This design was run with a modified .lib file in place of the original IHP SG13G2 PDK's. Gate delays, capacitances and power were changed (see the excerpt below), so these are not the results of the original IHP SG13G2. The PDK's .lef, .gds and wire RC files are unchanged.

--- src/rtl/ov5640_cfg_ctrl_if.sv ---
// Write-request bus between the OV5640 configuration controller and the SCCB master.
interface ov5640_cfg_ctrl_if;
    logic        sccb_req;
    logic [15:0] sccb_addr;
    logic [7:0]  sccb_wdata;
    logic        sccb_done;
    logic        sccb_nack;

    modport master (
        output sccb_req, sccb_addr, sccb_wdata,
        input  sccb_done, sccb_nack
    );

    modport slave (
        input  sccb_req, sccb_addr, sccb_wdata,
        output sccb_done, sccb_nack
    );
endinterface

--- src/rtl/ov5640_cfg_ctrl.sv ---
// OV5640 power-up sequencer: drives PWDN/RESETB timing, then writes a ROM register
// table through the SCCB master with bounded retry on NACK.
module ov5640_cfg_ctrl #(
    parameter int unsigned CLK_FREQ  = 50_000_000,
    parameter int unsigned T_PWDN_MS = 5,
    parameter int unsigned T_RST_MS  = 1,
    parameter int unsigned T_INIT_MS = 20,
    parameter int unsigned REG_NUM   = 250,
    parameter int unsigned ROM_AW    = 8,
    parameter int unsigned MAX_RETRY = 3
) (
    input  logic                  sys_clk,
    input  logic                  sys_rst,
    input  logic                  cfg_start,
    output logic                  cam_pwdn,
    output logic                  cam_reset,
    output logic [ROM_AW-1:0]     rom_addr,
    input  logic [23:0]           rom_data,
    ov5640_cfg_ctrl_if.master     sccb,
    output logic                  cfg_busy,
    output logic                  cfg_done,
    output logic                  cfg_err
);

    localparam int unsigned DIV     = (CLK_FREQ / 1000 > 1) ? CLK_FREQ / 1000 : 1;
    localparam int unsigned PRESC_W = (DIV > 1) ? $clog2(DIV) : 1;
    localparam int unsigned MS_W    = 16;
    localparam int unsigned RETRY_W = (MAX_RETRY > 0) ? $clog2(MAX_RETRY + 1) : 1;

    // S_LOAD covers the ROM read latency; S_ISSUE latches the entry and raises the request.
    // S_RETRY is the one idle cycle between a NACKed attempt and its reissue.
    typedef enum logic [3:0] {
        S_PWDN,
        S_RST,
        S_INIT,
        S_LOAD,
        S_ISSUE,
        S_WAIT,
        S_RETRY,
        S_DONE,
        S_ERR
    } state_t;

    state_t               state, state_d;
    logic [PRESC_W-1:0]   presc, presc_d;
    logic [MS_W-1:0]      ms_cnt, ms_d;
    logic [RETRY_W-1:0]   retry, retry_d;
    logic [ROM_AW-1:0]    rom_addr_d;
    logic                 req_d;
    logic [15:0]          addr_d;
    logic [7:0]           wdata_d;
    logic                 pwdn_d, reset_d, done_d, err_d, busy_d;
    logic                 tick_c;

    // Next-state, timer and output computation
    always_comb begin
        state_d    = state;
        presc_d    = presc;
        ms_d       = ms_cnt;
        retry_d    = retry;
        rom_addr_d = rom_addr;
        req_d      = sccb.sccb_req;
        addr_d     = sccb.sccb_addr;
        wdata_d    = sccb.sccb_wdata;
        pwdn_d     = cam_pwdn;
        reset_d    = cam_reset;
        done_d     = cfg_done;
        err_d      = cfg_err;
        busy_d     = cfg_busy;

        tick_c = (presc == PRESC_W'(DIV - 1));
        if (tick_c) begin
            presc_d = '0;
            ms_d    = ms_cnt + 1'b1;
        end else begin
            presc_d = presc + 1'b1;
        end

        case (state)
            S_PWDN: begin
                if (tick_c && ms_cnt == MS_W'(T_PWDN_MS - 1)) begin
                    state_d = S_RST;
                    pwdn_d  = 1'b0;
                    reset_d = 1'b0;
                end
            end
            S_RST: begin
                if (tick_c && ms_cnt == MS_W'(T_RST_MS - 1)) begin
                    state_d = S_INIT;
                    reset_d = 1'b1;
                end
            end
            S_INIT: begin
                if (tick_c && ms_cnt == MS_W'(T_INIT_MS - 1)) begin
                    state_d    = S_LOAD;
                    rom_addr_d = '0;
                end
            end
            S_LOAD: begin
                state_d = S_ISSUE;
            end
            S_ISSUE: begin
                addr_d  = rom_data[23:8];
                wdata_d = rom_data[7:0];
                req_d   = 1'b1;
                state_d = S_WAIT;
            end
            S_WAIT: begin
                if (sccb.sccb_done) begin
                    req_d = 1'b0;
                    if (!sccb.sccb_nack) begin
                        retry_d = '0;
                        if (rom_addr == ROM_AW'(REG_NUM - 1)) begin
                            state_d = S_DONE;
                            done_d  = 1'b1;
                        end else begin
                            rom_addr_d = rom_addr + 1'b1;
                            state_d    = S_LOAD;
                        end
                    end else if (retry < RETRY_W'(MAX_RETRY)) begin
                        retry_d = retry + 1'b1;
                        state_d = S_RETRY;
                    end else begin
                        state_d = S_ERR;
                        err_d   = 1'b1;
                    end
                end
            end
            S_RETRY: begin
                req_d   = 1'b1;
                state_d = S_WAIT;
            end
            S_DONE, S_ERR: begin
                if (cfg_start) begin
                    state_d    = S_PWDN;
                    done_d     = 1'b0;
                    err_d      = 1'b0;
                    retry_d    = '0;
                    rom_addr_d = '0;
                    pwdn_d     = 1'b1;
                    reset_d    = 1'b0;
                end
            end
            default: begin
                state_d = S_PWDN;
                pwdn_d  = 1'b1;
                reset_d = 1'b0;
                req_d   = 1'b0;
            end
        endcase

        // Every state starts with a fresh ms count
        if (state_d != state) begin
            presc_d = '0;
            ms_d    = '0;
        end

        busy_d = !(state_d == S_DONE || state_d == S_ERR);
    end

    // State and registered outputs
    always_ff @(posedge sys_clk or posedge sys_rst) begin
        if (sys_rst) begin
            state           <= S_PWDN;
            presc           <= '0;
            ms_cnt          <= '0;
            retry           <= '0;
            rom_addr        <= '0;
            sccb.sccb_req   <= 1'b0;
            sccb.sccb_addr  <= '0;
            sccb.sccb_wdata <= '0;
            cam_pwdn        <= 1'b1;
            cam_reset       <= 1'b0;
            cfg_done        <= 1'b0;
            cfg_err         <= 1'b0;
            cfg_busy        <= 1'b1;
        end else begin
            state           <= state_d;
            presc           <= presc_d;
            ms_cnt          <= ms_d;
            retry           <= retry_d;
            rom_addr        <= rom_addr_d;
            sccb.sccb_req   <= req_d;
            sccb.sccb_addr  <= addr_d;
            sccb.sccb_wdata <= wdata_d;
            cam_pwdn        <= pwdn_d;
            cam_reset       <= reset_d;
            cfg_done        <= done_d;
            cfg_err         <= err_d;
            cfg_busy        <= busy_d;
        end
    end

endmodule

--- src/flat_wrapper.sv ---
// flat-port wrapper written by rule: the top's interface ports become plain ports
module ov5640_cfg_ctrl_flat 
#(
    parameter int unsigned CLK_FREQ  = 50_000_000,
    parameter int unsigned T_PWDN_MS = 5,
    parameter int unsigned T_RST_MS  = 1,
    parameter int unsigned T_INIT_MS = 20,
    parameter int unsigned REG_NUM   = 250,
    parameter int unsigned ROM_AW    = 8,
    parameter int unsigned MAX_RETRY = 3
)
  (sys_clk, sys_rst, cfg_start, cam_pwdn, cam_reset, rom_addr, rom_data, cfg_busy, cfg_done, cfg_err, sccb_sccb_req, sccb_sccb_addr, sccb_sccb_wdata, sccb_sccb_done, sccb_sccb_nack);
  ov5640_cfg_ctrl_if sccb_i ();
  input  logic sys_clk;
  input  logic sys_rst;
  input  logic cfg_start;
  output logic cam_pwdn;
  output logic cam_reset;
  output logic [ROM_AW-1:0] rom_addr;
  input  logic [23:0] rom_data;
  output logic cfg_busy;
  output logic cfg_done;
  output logic cfg_err;
  output wire logic [$bits(sccb_i.sccb_req)-1:0] sccb_sccb_req;
  output wire logic [$bits(sccb_i.sccb_addr)-1:0] sccb_sccb_addr;
  output wire logic [$bits(sccb_i.sccb_wdata)-1:0] sccb_sccb_wdata;
  input wire logic [$bits(sccb_i.sccb_done)-1:0] sccb_sccb_done;
  input wire logic [$bits(sccb_i.sccb_nack)-1:0] sccb_sccb_nack;
  assign sccb_sccb_req = sccb_i.sccb_req;
  assign sccb_sccb_addr = sccb_i.sccb_addr;
  assign sccb_sccb_wdata = sccb_i.sccb_wdata;
  assign sccb_i.sccb_done = sccb_sccb_done;
  assign sccb_i.sccb_nack = sccb_sccb_nack;
  ov5640_cfg_ctrl #(.CLK_FREQ(CLK_FREQ), .T_PWDN_MS(T_PWDN_MS), .T_RST_MS(T_RST_MS), .T_INIT_MS(T_INIT_MS), .REG_NUM(REG_NUM), .ROM_AW(ROM_AW), .MAX_RETRY(MAX_RETRY)) u_core (.sys_clk(sys_clk), .sys_rst(sys_rst), .cfg_start(cfg_start), .cam_pwdn(cam_pwdn), .cam_reset(cam_reset), .rom_addr(rom_addr), .rom_data(rom_data), .sccb(sccb_i), .cfg_busy(cfg_busy), .cfg_done(cfg_done), .cfg_err(cfg_err));
endmodule
--- config.mk ---
export PLATFORM = ihp-sg13g2
export DESIGN_NAME = ov5640_cfg_ctrl_flat
export DESIGN_NICKNAME = d
export VERILOG_FILES = /design/src/rtl/ov5640_cfg_ctrl_if.sv /design/src/rtl/ov5640_cfg_ctrl.sv /design/src/flat_wrapper.sv
export SDC_FILE = /design/constraint.sdc
export NUM_CORES = 1
export LEC_CHECK = 0
export BUFFER_PORTS_ARGS = -buffer_cell sg13g2_buf_2
export CAP_MARGIN = 5
export CORE_MARGIN = 30
export CORE_UTILIZATION = 52
export DETAILED_ROUTE_END_ITERATION = 8
export LIB_FILES = /design/modified/sg13g2_stdcell_typ_1p20V_25C.lib
export PLACE_DENSITY = 0.82
export RECOVER_POWER = 50
export SLEW_MARGIN = 40
export SYNTH_ARGS = -nofsm -noshare
export SYNTH_HDL_FRONTEND = slang
export SYNTH_SLANG_ARGS = --single-unit
--- constraint.sdc ---
create_clock -name sys_clk -period 6.8 [get_ports sys_clk]
set_clock_uncertainty 0.2 [all_clocks]
set_input_delay 0.34 -clock sys_clk [delete_from_list [all_inputs] [get_ports sys_clk]]
set_output_delay 0.34 -clock sys_clk [all_outputs]
set_load 0.1 [all_outputs]
--- ihp-sg13g2_excerpts/config.mk ---
# Some lines of ihp-sg13g2/config.mk
# The design's config.mk overrides what is set with ?=.
export DONT_USE_CELLS += \
sg13g2_lgcp_1 \
sg13g2_sighold \
sg13g2_slgcp_1 \
sg13g2_dfrbp_2
export MIN_ROUTING_LAYER    ?= Metal2
export MAX_ROUTING_LAYER    ?= Metal5
--- ihp-sg13g2_excerpts/tech.lef ---
# Some lines of ihp-sg13g2/lef/sg13g2_tech.lef
LAYER Metal2
  TYPE ROUTING ;
  DIRECTION VERTICAL ;
  PITCH 0.48 ;
  WIDTH 0.20 ;
END Metal2
LAYER Metal3
  TYPE ROUTING ;
  DIRECTION HORIZONTAL ;
  PITCH 0.42 ;
  WIDTH 0.20 ;
END Metal3
LAYER Metal4
  TYPE ROUTING ;
  DIRECTION VERTICAL ;
  PITCH 0.48 ;
  WIDTH 0.20 ;
END Metal4
LAYER Metal5
  TYPE ROUTING ;
  DIRECTION HORIZONTAL ;
  PITCH 0.42 ;
  WIDTH 0.20 ;
END Metal5
# Some lines of ihp-sg13g2/lef/sg13g2_stdcell.lef
SITE CoreSite
  CLASS CORE ;
  SIZE 0.48 BY 3.78 ;
END CoreSite
--- ihp-sg13g2_excerpts/setRC.tcl ---
# Some lines of ihp-sg13g2/setRC.tcl
# kohm/um and pF/um, for estimates until the routed wires are extracted.
set_layer_rc -layer Metal2 -resistance 2.53519E-03 -capacitance 1.69121E-04
set_layer_rc -layer Metal3 -resistance 1.54329E-03 -capacitance 1.82832E-04
set_layer_rc -layer Metal4 -resistance 6.31424E-04 -capacitance 1.66454E-04
set_layer_rc -layer Metal5 -resistance 6.84051E-04 -capacitance 8.57431E-05
set_wire_rc -signal -resistance 2.07259E-03 -capacitance 1.73072E-04
set_wire_rc -clock -resistance 2.48603E-03 -capacitance 1.44812E-04
--- ihp-sg13g2_excerpts/modified/cells.lib ---
/* modified .lib (not the original values) */
/* An excerpt, not the whole library; the values are the modified ones that the flow read. Cells:
   for some kinds of gate, the type with the most total area after synthesis. Some cells of the
   worst setup path after layout are included. Some of that path's arcs have their delay table, with
   only the index points near the path's slews and loads. Of an arc's conditions, only those that
   set its delay on the path are kept. Further tables are examples, with their first few index
   points only. Other cells, attributes and tables are omitted. */
/* /design/modified/sg13g2_stdcell_typ_1p20V_25C.lib (modified) */
library (sg13g2_stdcell_typ_1p20V_25C) {
  delay_model : table_lookup;
  capacitive_load_unit (1,pf);
  leakage_power_unit : "1pW";
  time_unit : "1ns";
  voltage_unit : "1V";
  input_threshold_pct_fall : 50;
  input_threshold_pct_rise : 50;
  nom_voltage : 1.2;
  output_threshold_pct_fall : 50;
  output_threshold_pct_rise : 50;
  slew_lower_threshold_pct_fall : 20;
  slew_lower_threshold_pct_rise : 20;
  slew_upper_threshold_pct_fall : 80;
  slew_upper_threshold_pct_rise : 80;
  power_lut_template (POWER_7x7ds1) {
    variable_1 : input_transition_time;
    variable_2 : total_output_net_capacitance;
  }
  lu_table_template (TIMING_DELAY_7x7ds1) {
    variable_1 : input_net_transition;
    variable_2 : total_output_net_capacitance;
  }
  power_lut_template (passive_POWER_7x1ds1) {
    variable_1 : input_transition_time;
  }
  cell (sg13g2_a21oi_1) {
    area : 9.072;
    cell_leakage_power : 104.174;
    pin (Y) {
      direction : "output";
      function : "!((A1*A2)+B1)";
      max_capacitance : 0.3;
    }
    pin (A1) {
      direction : "input";
      capacitance : 0.0030742;
      rise_capacitance : 0.00304564;
      fall_capacitance : 0.00310276;
    }
    pin (A2) {
      direction : "input";
      capacitance : 0.00311048;
      rise_capacitance : 0.00315774;
      fall_capacitance : 0.00306322;
    }
    pin (B1) {
      direction : "input";
      capacitance : 0.00293586;
      rise_capacitance : 0.00300778;
      fall_capacitance : 0.00286395;
    }
  }
  cell (sg13g2_a221oi_1) {
    area : 14.5152;
    pin (Y) {
      direction : "output";
      function : "!((A1*A2)+(B1*B2)+C1)";
      max_capacitance : 0.3;
      timing () {
        related_pin : "B1";
        timing_sense : negative_unate;
        timing_type : combinational;
        when : "(A1 * !A2 * B2 * !C1)";
        cell_fall (TIMING_DELAY_7x7ds1) {
          index_1 ("0.174, 0.3294, 0.6408");
          index_2 ("0.001, 0.0234, 0.039");
          values ( \
            "0.0973099, 0.22022, 0.288454", \
            "0.125271, 0.279726, 0.35872", \
            "0.164035, 0.369101, 0.468489" \
          );
        }
      }
    }
    pin (A1) {
      direction : "input";
      capacitance : 0.00302588;
      rise_capacitance : 0.00300008;
      fall_capacitance : 0.00305169;
    }
    pin (A2) {
      direction : "input";
      capacitance : 0.00306252;
      rise_capacitance : 0.00311178;
      fall_capacitance : 0.00301327;
    }
    pin (B1) {
      direction : "input";
      capacitance : 0.00298302;
      rise_capacitance : 0.00297453;
      fall_capacitance : 0.00299151;
    }
    pin (B2) {
      direction : "input";
      capacitance : 0.003081;
      rise_capacitance : 0.00314695;
      fall_capacitance : 0.00301506;
    }
    pin (C1) {
      direction : "input";
      capacitance : 0.00291302;
      rise_capacitance : 0.00299204;
      fall_capacitance : 0.002834;
    }
  }
  cell (sg13g2_and2_1) {
    area : 9.072;
    cell_leakage_power : 61.9245;
    pin (X) {
      direction : "output";
      function : "(A*B)";
      max_capacitance : 0.3;
      timing () {
        related_pin : "A";
        timing_sense : positive_unate;
        timing_type : combinational;
        cell_rise (TIMING_DELAY_7x7ds1) {
          index_1 ("0.0186, 0.0966");
          index_2 ("0.001, 0.0234");
          values ( \
            "0.100772, 0.205325", \
            "0.149701, 0.255732" \
          );
        }
      }
    }
    pin (A) {
      direction : "input";
      capacitance : 0.00241543;
      rise_capacitance : 0.00241715;
      fall_capacitance : 0.0024137;
    }
    pin (B) {
      direction : "input";
      capacitance : 0.00240931;
      rise_capacitance : 0.00246002;
      fall_capacitance : 0.0023586;
    }
  }
  cell (sg13g2_buf_1) {
    area : 7.2576;
    cell_leakage_power : 50.7458;
    pin (X) {
      direction : "output";
      function : "A";
      max_capacitance : 0.3;
      timing () {
        related_pin : "A";
        timing_sense : positive_unate;
        timing_type : combinational;
        cell_fall (TIMING_DELAY_7x7ds1) {
          index_1 ("0.0186, 0.0966, 0.174, 0.3294, 0.6408");
          index_2 ("0.0234, 0.039, 0.0648");
          values ( \
            "0.12839, 0.169901, 0.2382", \
            "0.169142, 0.210731, 0.279085", \
            "0.194522, 0.236241, 0.304777", \
            "0.231561, 0.273167, 0.341779", \
            "0.282354, 0.324001, 0.39245" \
          );
        }
      }
    }
    pin (A) {
      direction : "input";
      capacitance : 0.00242183;
      rise_capacitance : 0.00245322;
      fall_capacitance : 0.00239043;
    }
  }
  cell (sg13g2_dfrbpq_1) {
    area : 48.9888;
    cell_leakage_power : 433.939;
    pin (Q) {
      direction : "output";
      function : "IQ";
      max_capacitance : 0.3;
      timing () {
        related_pin : "CLK";
        timing_sense : non_unate;
        timing_type : rising_edge;
        cell_fall (TIMING_DELAY_7x7ds1) {
          index_1 ("0.0186, 0.0966");
          index_2 ("0.001, 0.0234, 0.039");
          values ( \
            "0.143485, 0.19448, 0.22667", \
            "0.178461, 0.229573, 0.261891" \
          );
        }
      }
    }
    pin (CLK) {
      direction : "input";
      capacitance : 0.0034344;
      rise_capacitance : 0.00368199;
      fall_capacitance : 0.00314555;
      internal_power () {
        rise_power (passive_POWER_7x1ds1) {
          index_1 ("0.0186, 0.0966, 0.174");
          values ( \
            "0.0125934, 0.012153, 0.0121831" \
          );
        }
      }
    }
    pin (D) {
      direction : "input";
      capacitance : 0.00176033;
      rise_capacitance : 0.00174782;
      fall_capacitance : 0.00177285;
    }
    pin (RESET_B) {
      direction : "input";
      capacitance : 0.00630746;
      rise_capacitance : 0.00631977;
      fall_capacitance : 0.00629719;
    }
    ff (IQ,IQN) {
      clear : "RESET_B'";
      clocked_on : "CLK";
      next_state : "D";
    }
  }
  cell (sg13g2_inv_1) {
    area : 5.4432;
    cell_leakage_power : 39.692;
    pin (Y) {
      direction : "output";
      function : "!(A)";
      max_capacitance : 0.3;
      timing () {
        related_pin : "A";
        timing_sense : negative_unate;
        timing_type : combinational;
        cell_rise (TIMING_DELAY_7x7ds1) {
          index_1 ("0.0186, 0.0966");
          index_2 ("0.001, 0.0234, 0.039");
          values ( \
            "0.0277623, 0.114611, 0.172985", \
            "0.0537751, 0.171962, 0.232662" \
          );
        }
      }
    }
    pin (A) {
      direction : "input";
      capacitance : 0.0029248;
      rise_capacitance : 0.00297758;
      fall_capacitance : 0.00287202;
    }
  }
  cell (sg13g2_mux2_1) {
    area : 18.144;
    cell_leakage_power : 236.485;
    pin (X) {
      direction : "output";
      function : "(!S*A0)+(S*A1)";
      max_capacitance : 0.3;
      timing () {
        related_pin : "A0";
        timing_sense : positive_unate;
        timing_type : combinational;
        cell_rise (TIMING_DELAY_7x7ds1) {
          index_1 ("0.0186, 0.0966");
          index_2 ("0.001, 0.0234, 0.039");
          values ( \
            "0.130641, 0.247419, 0.320821", \
            "0.189366, 0.306694, 0.380256" \
          );
        }
      }
      internal_power () {
        related_pin : "S";
        rise_power (POWER_7x7ds1) {
          index_1 ("0.0186, 0.0966, 0.174");
          index_2 ("0.001, 0.0234");
          values ( \
            "0.00889523, 0.00926822", \
            "0.00880572, 0.0091598", \
            "0.00877515, 0.00905984" \
          );
        }
      }
    }
    pin (A0) {
      direction : "input";
      capacitance : 0.00330885;
      rise_capacitance : 0.00335938;
      fall_capacitance : 0.00325832;
    }
    pin (A1) {
      direction : "input";
      capacitance : 0.00343269;
      rise_capacitance : 0.00348301;
      fall_capacitance : 0.00338236;
    }
    pin (S) {
      direction : "input";
      capacitance : 0.00600987;
      rise_capacitance : 0.00606494;
      fall_capacitance : 0.0059548;
    }
  }
  cell (sg13g2_nand2_1) {
    area : 7.2576;
    cell_leakage_power : 45.4975;
    pin (Y) {
      direction : "output";
      function : "!(A*B)";
      max_capacitance : 0.3;
    }
    pin (A) {
      direction : "input";
      capacitance : 0.00357855;
      rise_capacitance : 0.00363027;
      fall_capacitance : 0.00352683;
    }
    pin (B) {
      direction : "input";
      capacitance : 0.00369287;
      rise_capacitance : 0.00383908;
      fall_capacitance : 0.00354665;
    }
  }
  cell (sg13g2_nand4_1) {
    area : 10.8864;
    pin (Y) {
      direction : "output";
      function : "!(A*B*C*D)";
      max_capacitance : 0.3;
      timing () {
        related_pin : "D";
        timing_sense : negative_unate;
        timing_type : combinational;
        cell_fall (TIMING_DELAY_7x7ds1) {
          index_1 ("0.0966, 0.174");
          index_2 ("0.0234, 0.039");
          values ( \
            "0.258087, 0.367477", \
            "0.278958, 0.388827" \
          );
        }
      }
    }
    pin (A) {
      direction : "input";
      capacitance : 0.00356008;
      rise_capacitance : 0.00359906;
      fall_capacitance : 0.00352108;
    }
    pin (B) {
      direction : "input";
      capacitance : 0.00373282;
      rise_capacitance : 0.00385266;
      fall_capacitance : 0.00361298;
    }
    pin (C) {
      direction : "input";
      capacitance : 0.00375605;
      rise_capacitance : 0.00389164;
      fall_capacitance : 0.00362045;
    }
    pin (D) {
      direction : "input";
      capacitance : 0.00371918;
      rise_capacitance : 0.00387037;
      fall_capacitance : 0.003568;
    }
  }
  cell (sg13g2_nor2_1) {
    area : 7.2576;
    pin (Y) {
      direction : "output";
      function : "!(A+B)";
      max_capacitance : 0.3;
      timing () {
        related_pin : "B";
        timing_sense : negative_unate;
        timing_type : combinational;
        cell_rise (TIMING_DELAY_7x7ds1) {
          index_1 ("0.0966, 0.174");
          index_2 ("0.0234, 0.039, 0.0648");
          values ( \
            "0.20522, 0.296315, 0.44658", \
            "0.238813, 0.331208, 0.481401" \
          );
        }
      }
    }
    pin (A) {
      direction : "input";
      capacitance : 0.00261498;
      rise_capacitance : 0.00259047;
      fall_capacitance : 0.00263949;
    }
    pin (B) {
      direction : "input";
      capacitance : 0.00251039;
      rise_capacitance : 0.00257378;
      fall_capacitance : 0.00244699;
    }
  }
  cell (sg13g2_nor3_1) {
    area : 9.072;
    cell_leakage_power : 42.7878;
    pin (Y) {
      direction : "output";
      function : "!(A+B+C)";
      max_capacitance : 0.3;
      internal_power () {
        related_pin : "C";
        rise_power (POWER_7x7ds1) {
          index_1 ("0.0186, 0.0966");
          index_2 ("0.001, 0.0234, 0.039");
          values ( \
            "0.00487402, 0.00541016, 0.00539961", \
            "0.00465252, 0.00505816, 0.0050829" \
          );
        }
      }
    }
    pin (A) {
      direction : "input";
      capacitance : 0.00258944;
      rise_capacitance : 0.00255431;
      fall_capacitance : 0.00262457;
    }
    pin (B) {
      direction : "input";
      capacitance : 0.00259914;
      rise_capacitance : 0.00259088;
      fall_capacitance : 0.00260742;
    }
    pin (C) {
      direction : "input";
      capacitance : 0.00249293;
      rise_capacitance : 0.00255951;
      fall_capacitance : 0.00242635;
    }
  }
  cell (sg13g2_o21ai_1) {
    area : 9.072;
    cell_leakage_power : 88.648;
    pin (Y) {
      direction : "output";
      function : "!((A1+A2)*B1)";
      max_capacitance : 0.3;
      timing () {
        related_pin : "A1";
        timing_sense : negative_unate;
        timing_type : combinational;
        cell_rise (TIMING_DELAY_7x7ds1) {
          index_1 ("0.0186, 0.0966, 0.174, 0.3294");
          index_2 ("0.001, 0.0234");
          values ( \
            "0.104273, 0.348858", \
            "0.148743, 0.39941", \
            "0.177659, 0.442673", \
            "0.218681, 0.521853" \
          );
        }
      }
    }
    pin (A1) {
      direction : "input";
      capacitance : 0.00337155;
      rise_capacitance : 0.00346418;
      fall_capacitance : 0.00327892;
    }
    pin (A2) {
      direction : "input";
      capacitance : 0.0033406;
      rise_capacitance : 0.00352754;
      fall_capacitance : 0.00315366;
    }
    pin (B1) {
      direction : "input";
      capacitance : 0.00320963;
      rise_capacitance : 0.00329962;
      fall_capacitance : 0.00311964;
    }
  }
  cell (sg13g2_or4_1) {
    area : 14.5152;
    cell_leakage_power : 64.5367;
    pin (X) {
      direction : "output";
      function : "(A+B+C+D)";
      max_capacitance : 0.3;
      timing () {
        related_pin : "A";
        timing_sense : positive_unate;
        timing_type : combinational;
        cell_rise (TIMING_DELAY_7x7ds1) {
          index_1 ("0.0186, 0.0966");
          index_2 ("0.001, 0.0234, 0.039");
          values ( \
            "0.104703, 0.212646, 0.281133", \
            "0.171477, 0.279183, 0.347693" \
          );
        }
      }
    }
    pin (A) {
      direction : "input";
      capacitance : 0.00235494;
      rise_capacitance : 0.00236693;
      fall_capacitance : 0.00234296;
    }
    pin (B) {
      direction : "input";
      capacitance : 0.00227241;
      rise_capacitance : 0.00230435;
      fall_capacitance : 0.00224047;
    }
    pin (C) {
      direction : "input";
      capacitance : 0.00224259;
      rise_capacitance : 0.00228899;
      fall_capacitance : 0.00219621;
    }
    pin (D) {
      direction : "input";
      capacitance : 0.00216788;
      rise_capacitance : 0.00226278;
      fall_capacitance : 0.00207299;
    }
  }
  cell (sg13g2_xor2_1) {
    area : 14.5152;
    cell_leakage_power : 110.89;
    pin (X) {
      direction : "output";
      function : "(A^B)";
      max_capacitance : 0.3;
      timing () {
        related_pin : "A";
        timing_sense : non_unate;
        timing_type : combinational;
        cell_rise (TIMING_DELAY_7x7ds1) {
          index_1 ("0.0186, 0.0966");
          index_2 ("0.001, 0.0234, 0.039");
          values ( \
            "0.0522663, 0.169694, 0.250119", \
            "0.0777322, 0.199153, 0.27984" \
          );
        }
      }
    }
    pin (A) {
      direction : "input";
      capacitance : 0.00557291;
      rise_capacitance : 0.00563924;
      fall_capacitance : 0.00550657;
    }
    pin (B) {
      direction : "input";
      capacitance : 0.00498154;
      rise_capacitance : 0.00506027;
      fall_capacitance : 0.00490282;
    }
  }
}
The following results are with the modified .lib, not the original.
Word-level counts from Yosys, hierarchy flattened
Cells that the tools add are included.

Add/sub/neg operators: 4. Order comparisons: 1. Equal/unequal tests: 26. Multiplexer cells: 40. Bitwise gates (word level): 3. Reductions and logical operators: 22.

Operators with widths (number): two-way mux 16 bit (4); two-way mux 8 bit (5); adder 16 x 1 -> 16 bit (second input constant) (2); two-way mux 4 bit (7); case mux 4 bit (7 select lines) (1); case mux 8 bit (3 select lines) (1); equality test 4 x 3 -> 1 bit (second input constant) (5); equality test 16 bit (second input constant) (1); equality test 16 x 3 -> 1 bit (second input constant) (1); equality test 16 x 5 -> 1 bit (second input constant) (1); zero test 16 bit (1); inequality test 2 bit (second input constant) (6); OR reduction 6 bit (2); two-way mux 1 bit (11); AND reduction 5 bit (2); adder 8 x 1 -> 8 bit (second input constant) (1); equality test 4 x 2 -> 1 bit (second input constant) (2); equality test 4 bit (second input constant) (2); equality test 8 bit (second input constant) (1); two-way mux 2 bit (4); inequality test 2 x 1 -> 1 bit (second input constant) (4); AND reduction 4 bit (2); case mux 1 bit (3 select lines) (2); AND reduction 6 bit (1); other kinds (20) (27).

Register bits after elaboration: 76. Input port bits: 29. Output and inout bits: 38. Logic and storage cells: 109.

Longest topological paths before layout
Word-level depth: 8. Gate-level depth with buffers: 8. Gate-level depth less buffers: 6.

Worst setup path after synthesis
OpenSTA, ideal clock, no wires.

Path kind: register to register. Start: reg u_core.rom_addr[6]. End: reg u_core.rom_addr[0]. Setup time: 0.133 ns. Arrival time: 1.571 ns. Data required time: 6.467 ns. Slack: 4.895 ns. Stages on the path, launching flop included: 7. Path buffers: 0. Clock period less this slack: 1.905 ns. Path through: dfrbpq_1 and2_1 and4_1 o21ai_1 o21ai_1 nor2_1 o21ai_1.

Word-level cells in the longest chain between the ends: 3.

RTL lines: from (decl) (line ov5640_cfg_ctrl.sv:17) `output logic [ROM_AW-1:0] rom_addr,`; from (signal assigned) (line ov5640_cfg_ctrl.sv:182) `rom_addr <= rom_addr_d;`; equality test 8 bit (line ov5640_cfg_ctrl.sv:113) `if (rom_addr == ROM_AW'(REG_NUM - 1)) begin`; inequality test 2 bit (no line); AND reduction 6 bit (no line).

No other way between the ends. A chain may end at the register's enable or synchronous reset.

Final worst setup path
Start: reg u_core.state[3]. End: reg u_core.presc[15].

Word-level cells in the longest chain between the ends: 5. Elaborated cells on any way between the ends: 19. Those cells by class: 9 x eq/ne; 7 x mux; 3 x reduce/logical.

RTL lines: from (decl) (line ov5640_cfg_ctrl.sv:44) `state_t state, state_d;`; from (signal assigned) (line ov5640_cfg_ctrl.sv:178) `state <= state_d;`; equality test 4 x 3 -> 1 bit / equality test 4 bit (equally long branches) (line ov5640_cfg_ctrl.sv:79) `case (state)`; OR reduction 2 bit, on equally long branches; case mux 4 bit (7 select lines) (line ov5640_cfg_ctrl.sv:79); inequality test 4 bit (*) (line ov5640_cfg_ctrl.sv:153) `if (state_d != state) begin`; two-way mux 16 bit (*) (line ov5640_cfg_ctrl.sv:153); named net u_core.presc_d[15] (line ov5640_cfg_ctrl.sv:45) `logic [PRESC_W-1:0] presc, presc_d;`; to (signal assigned) (line ov5640_cfg_ctrl.sv:179) `presc <= presc_d;`; to (decl) (line ov5640_cfg_ctrl.sv:45).

Mark *: on every way through the listed nets, which the timed path passes. The rest lies on a longest branch.

Cells and area after synthesis, for the excerpt's cell types
Instances and area: dfrbpq_1 (number 76, total area 3723.1 um^2); mux2_1 (number 27, total area 489.9 um^2); nor3_1 (number 34, total area 308.4 um^2); xor2_1 (number 19, total area 275.8 um^2); nand2_1 (number 28, total area 203.2 um^2); o21ai_1 (number 20, total area 181.4 um^2); a21oi_1 (number 16, total area 145.2 um^2); nand4_1 (number 12, total area 130.6 um^2); and2_1 (number 13, total area 117.9 um^2); inv_1 (number 21, total area 114.3 um^2); nor2_1 (number 14, total area 101.6 um^2); buf_1 (number 8, total area 58.1 um^2); a221oi_1 (number 3, total area 43.5 um^2); or4_1 (number 1, total area 14.5 um^2); other types (17) (number 88, total area 1066.7 um^2); all cells (number 380, total area 6974.4 um^2).

Cell delays on the worst setup path of the routed design
With extracted wires. A load is pins plus wire; the timer also models wire resistance, so a delay can differ from the table's value at that load.

Path kind: register to register. Clock arrival at the launching flip-flop: 0.4178 ns.

Arcs: dfrbpq_1 (pins CLK -> Q, edge in and out rise -> fall, wire delay to the input 0.0000 ns, input slew 0.0420 ns, load capacitance 0.0073 pF, arc delay 0.1682 ns); buf_1 (pins A -> X, edge in and out fall -> fall, wire delay to the input 0.0000 ns, input slew 0.0292 ns, load capacitance 0.0344 pF, arc delay 0.1629 ns); nand3b_1 (pins A_N -> Y, edge in and out fall -> fall, wire delay to the input 0.0005 ns, input slew 0.1331 ns, load capacitance 0.0148 pF, arc delay 0.1794 ns); nor2_1 (pins B -> Y, edge in and out fall -> rise, wire delay to the input 0.0002 ns, input slew 0.1343 ns, load capacitance 0.0335 pF, arc delay 0.2809 ns); a221oi_1 (pins B1 -> Y, edge in and out rise -> fall, wire delay to the input 0.0003 ns, input slew 0.2926 ns, load capacitance 0.0048 pF, arc delay 0.1439 ns); o21ai_1 (pins A1 -> Y, edge in and out fall -> rise, wire delay to the input 0.0000 ns, input slew 0.1154 ns, load capacitance 0.0055 pF, arc delay 0.2063 ns); nand4_1 (pins D -> Y, edge in and out rise -> fall, wire delay to the input 0.0000 ns, input slew 0.1498 ns, load capacitance 0.0362 pF, arc delay 0.3616 ns); buf_1 (pins A -> X, edge in and out fall -> fall, wire delay to the input 0.0007 ns, input slew 0.3686 ns, load capacitance 0.0288 pF, arc delay 0.2520 ns); buf_1 (pins A -> X, edge in and out fall -> fall, wire delay to the input 0.0004 ns, input slew 0.1172 ns, load capacitance 0.0377 pF, arc delay 0.2138 ns); nor4_1 (pins C -> Y, edge in and out fall -> rise, wire delay to the input 0.0005 ns, input slew 0.1456 ns, load capacitance 0.0028 pF, arc delay 0.1557 ns).

Arrival time: 2.5451 ns. Data required time: 6.8891 ns. Slack: 4.3439 ns.

The following results are with the modified .lib, not the original.
==> metrics.cfg <==
[status]
status = finished with violations
violations = fanout limit

[sta]
fin_tns_setup_ps = 0
max_freq_mhz = 407
finalCritPeriodShare = 0.361
rsz0062_at_grt = no
setup_viol = 0
finalHoldViolations = 0
post-route-min-period_ps = 2460
slew_viol_final = 0
worst_slew_pin_slew_ps = 667
whs_ps = 26.3
slew_headroom = 0.734
drv_fanout = 1

[clock_network]
cts_root_buf = buf_4
postCtsSetupBuffers = 0
cts_tree = done
clk_latency_ps = 420
path_clk_slew_ps = 40
cts_max_level = 4
ctsLongestPathBuffers = 2
cts_buffers = 17
cts_sinks = 76

[global_routing]
grt_pass1_wl_um = 22600
grt_pass1_vias = 3322
gr-usage-all-layers = 0.0642
antenna_found_initial = 0
grt_start_max_net_pins = 17
grt_overflow_total = 0

[worst_setup_path]
reg2reg_to = u_core.presc[15]
r2r_cells = 9
critPathLaunchType = flop
required_ps = 6890
critPathArrivalTime_ps = 2550
reg2reg_from = u_core.state[3]
setup.worst_path.class = reg2reg
path_max_fanout = 8
rrSetupSlack_ps = 4340
critPathCaptureType = flop

[worst_hold_path]
hold_depth = 2
min_to = u_core.sccb.sccb_wdata[4]
worstHoldStart = rom_data[4]
min_path_type = in2reg

[synth]
synth.distinct_cells = 31
synthCells = 380
syn_area_mm2 = 0.00697
yosysMostFrequentCell = dfrbpq_1
synthesis.nets = 409
synthTopCellsByCount = 76 x dfrbpq_1, 34 x nor3_1, 28 x nand2_1
synth_ff_type = dfrbpq_1
synth_top_area_frac = 0.534
yosys-top-cells-area = dfrbpq_1 53%, mux2_1 7.0%, nor3_1 4.4%
ys_ff_latch = 76
ys_warn_count = 1
yosysSeqAreaShare = 0.534
yosysTopAreaCell = dfrbpq_1
avgSynthCellArea_um2 = 18.4

[floorplanning]
die_w_um = 176
die_h_um = 176
io_pins = 67
core-area_mm2 = 0.0131
n_tap_cell = 0
dieArea_mm2 = 0.0309
initial_core_util = 0.534
row_count = 30

[cells_and_area]
multi_input_area_mm2 = 0.00301
nets = 531
fillers = 620
syn_to_final_growth_pct = 20.8
layout.area.seq_mm2 = 0.00372
drive_gt1_frac = 0.139
diodes = 0
instances_no_fill = 504
fin_util = 0.645

[drt]
vias = 3350
drtIter0Drc = 266
detail-route-antenna-nets = 0
post-route-drc-count = 0
viasPerCell = 6.65
wire_per_inst_um = 29.0
wirelength_um = 14600
drt-pass1-iter-count = 5

[power]
leakagePower_nw = 200
ir_drop_mv = 4.44
power_density_mw_per_mm2 = 248

[placed_design]
dpl.hpwl_um = 10000
dpl.cell_count = 461
port_buffers = 66
place.gp.congestion = 0.585

[job]
drv_cap = 0

how the worst max path moves through the flow:
stage,from,cells after the start,to,slack (ps)
5_1_grt,u_core.state[3],9,u_core.presc[15],4100
3_3_place_gp,u_core.state[2],8,u_core.presc[4],4490
2_1_floorplan,sys_rst,1,u_core.cam_pwdn,3910
6_report,u_core.state[3],9,u_core.presc[15],4340
3_5_place_dp,cfg_start,9,u_core.presc[15],4440
4_1_cts,u_core.presc[2],8,u_core.presc[15],4470
metrics by stage:
step           setup slack, ps  total power (W)  cell area [µm²]
6_report                  4340          0.00209             8420
5_1_grt                   4100          0.00217             8420
4_1_cts                   4470          0.00210             8430
3_5_place_dp              4440          0.00172             7660
3_3_place_gp              4490          0.00171             7660
2_1_floorplan             3910          0.00156             6970
per-layer routing:
metal,wire (µm),global-route usage
Metal2,7600,0.165
Metal3,6250,0.0985
Metal4,762,0.000287
Metal5,24,0
logic make-up (layout without fill, tap and decap cells):
family / after synthesis / count (layout) / synth area share
DFF: 76 / 76 / 0.534
xor gates and xnor gates: 31 / 31 / 0.0645
muxes: 28 / 28 / 0.0731
AOI/OAI and AO/OA: 48 / 48 / 0.0684
buffers and inverters: 34 / 158 / 0.0336
and+or+nand+nor: 163 / 163 / 0.227
worst max-delay path: stages (launching register included):
cell      delay, ps
dfrbpq_1        170
buf_1           160
nand3b_1        180
nor2_1          280
a221oi_1        140
o21ai_1         210
nand4_1         360
buf_1           250
buf_1           210
nor4_1          160
report_power, final:
part,switching (W),internal (W),total [W]
clock,0.000130,0.000238,0.000368
sequential,0.0000585,0.000864,0.000923
combinational,0.000559,0.000242,0.000801
area by class of cell:
type | count | share of cell area
clock buffer | 21 | 0.0534
timing repair buffer | 116 | 0.133
multi-input combinational | 270 | 0.358
sequential | 76 | 0.442
inverter | 21 | 0.0136
cell usage in the layout (no fill, tap or decap), types with 3 or more instances in the layout:
cell            n
a21o_1          5
a21oi_1        16
a221oi_1        3
a22oi_1         4
and2_1         13
and3_1          5
and4_1          8
buf_1          50
buf_2          44
buf_4           5
buf_8          16
dfrbpq_1       76
dlygate4sd3_1  22
inv_1          21
mux2_1         27
nand2_1        28
nand2b_1        5
nand3_1        15
nand3b_1        3
nand4_1        12
nor2_1         15
nor2b_1         6
nor3_1         34
nor4_1         12
nor4_2          4
o21ai_1        20
xnor2_1        12
xor2_1         19
state kept, by name, indices dropped and copies added, names as in the netlist:
name	count
u_core.rom_addr	8
u_core.cam_pwdn	1
u_core.sccb.sccb_addr	16
u_core.sccb.sccb_wdata	8
u_core.state	4
u_core.ms_cnt	16
u_core.sccb.sccb_req	1
u_core.cam_reset	1
u_core.cfg_err	1
u_core.cfg_busy	1
u_core.cfg_done	1
u_core.retry	2
u_core.presc	16
timing repair:
item / 4_1_cts / 5_1_grt
resized for setup: 0 / 0
endpoints found under the hold margin: 20 / 2
hold buffers: 20 / 2
No activity file was read; power rests on OpenSTA's default activity.
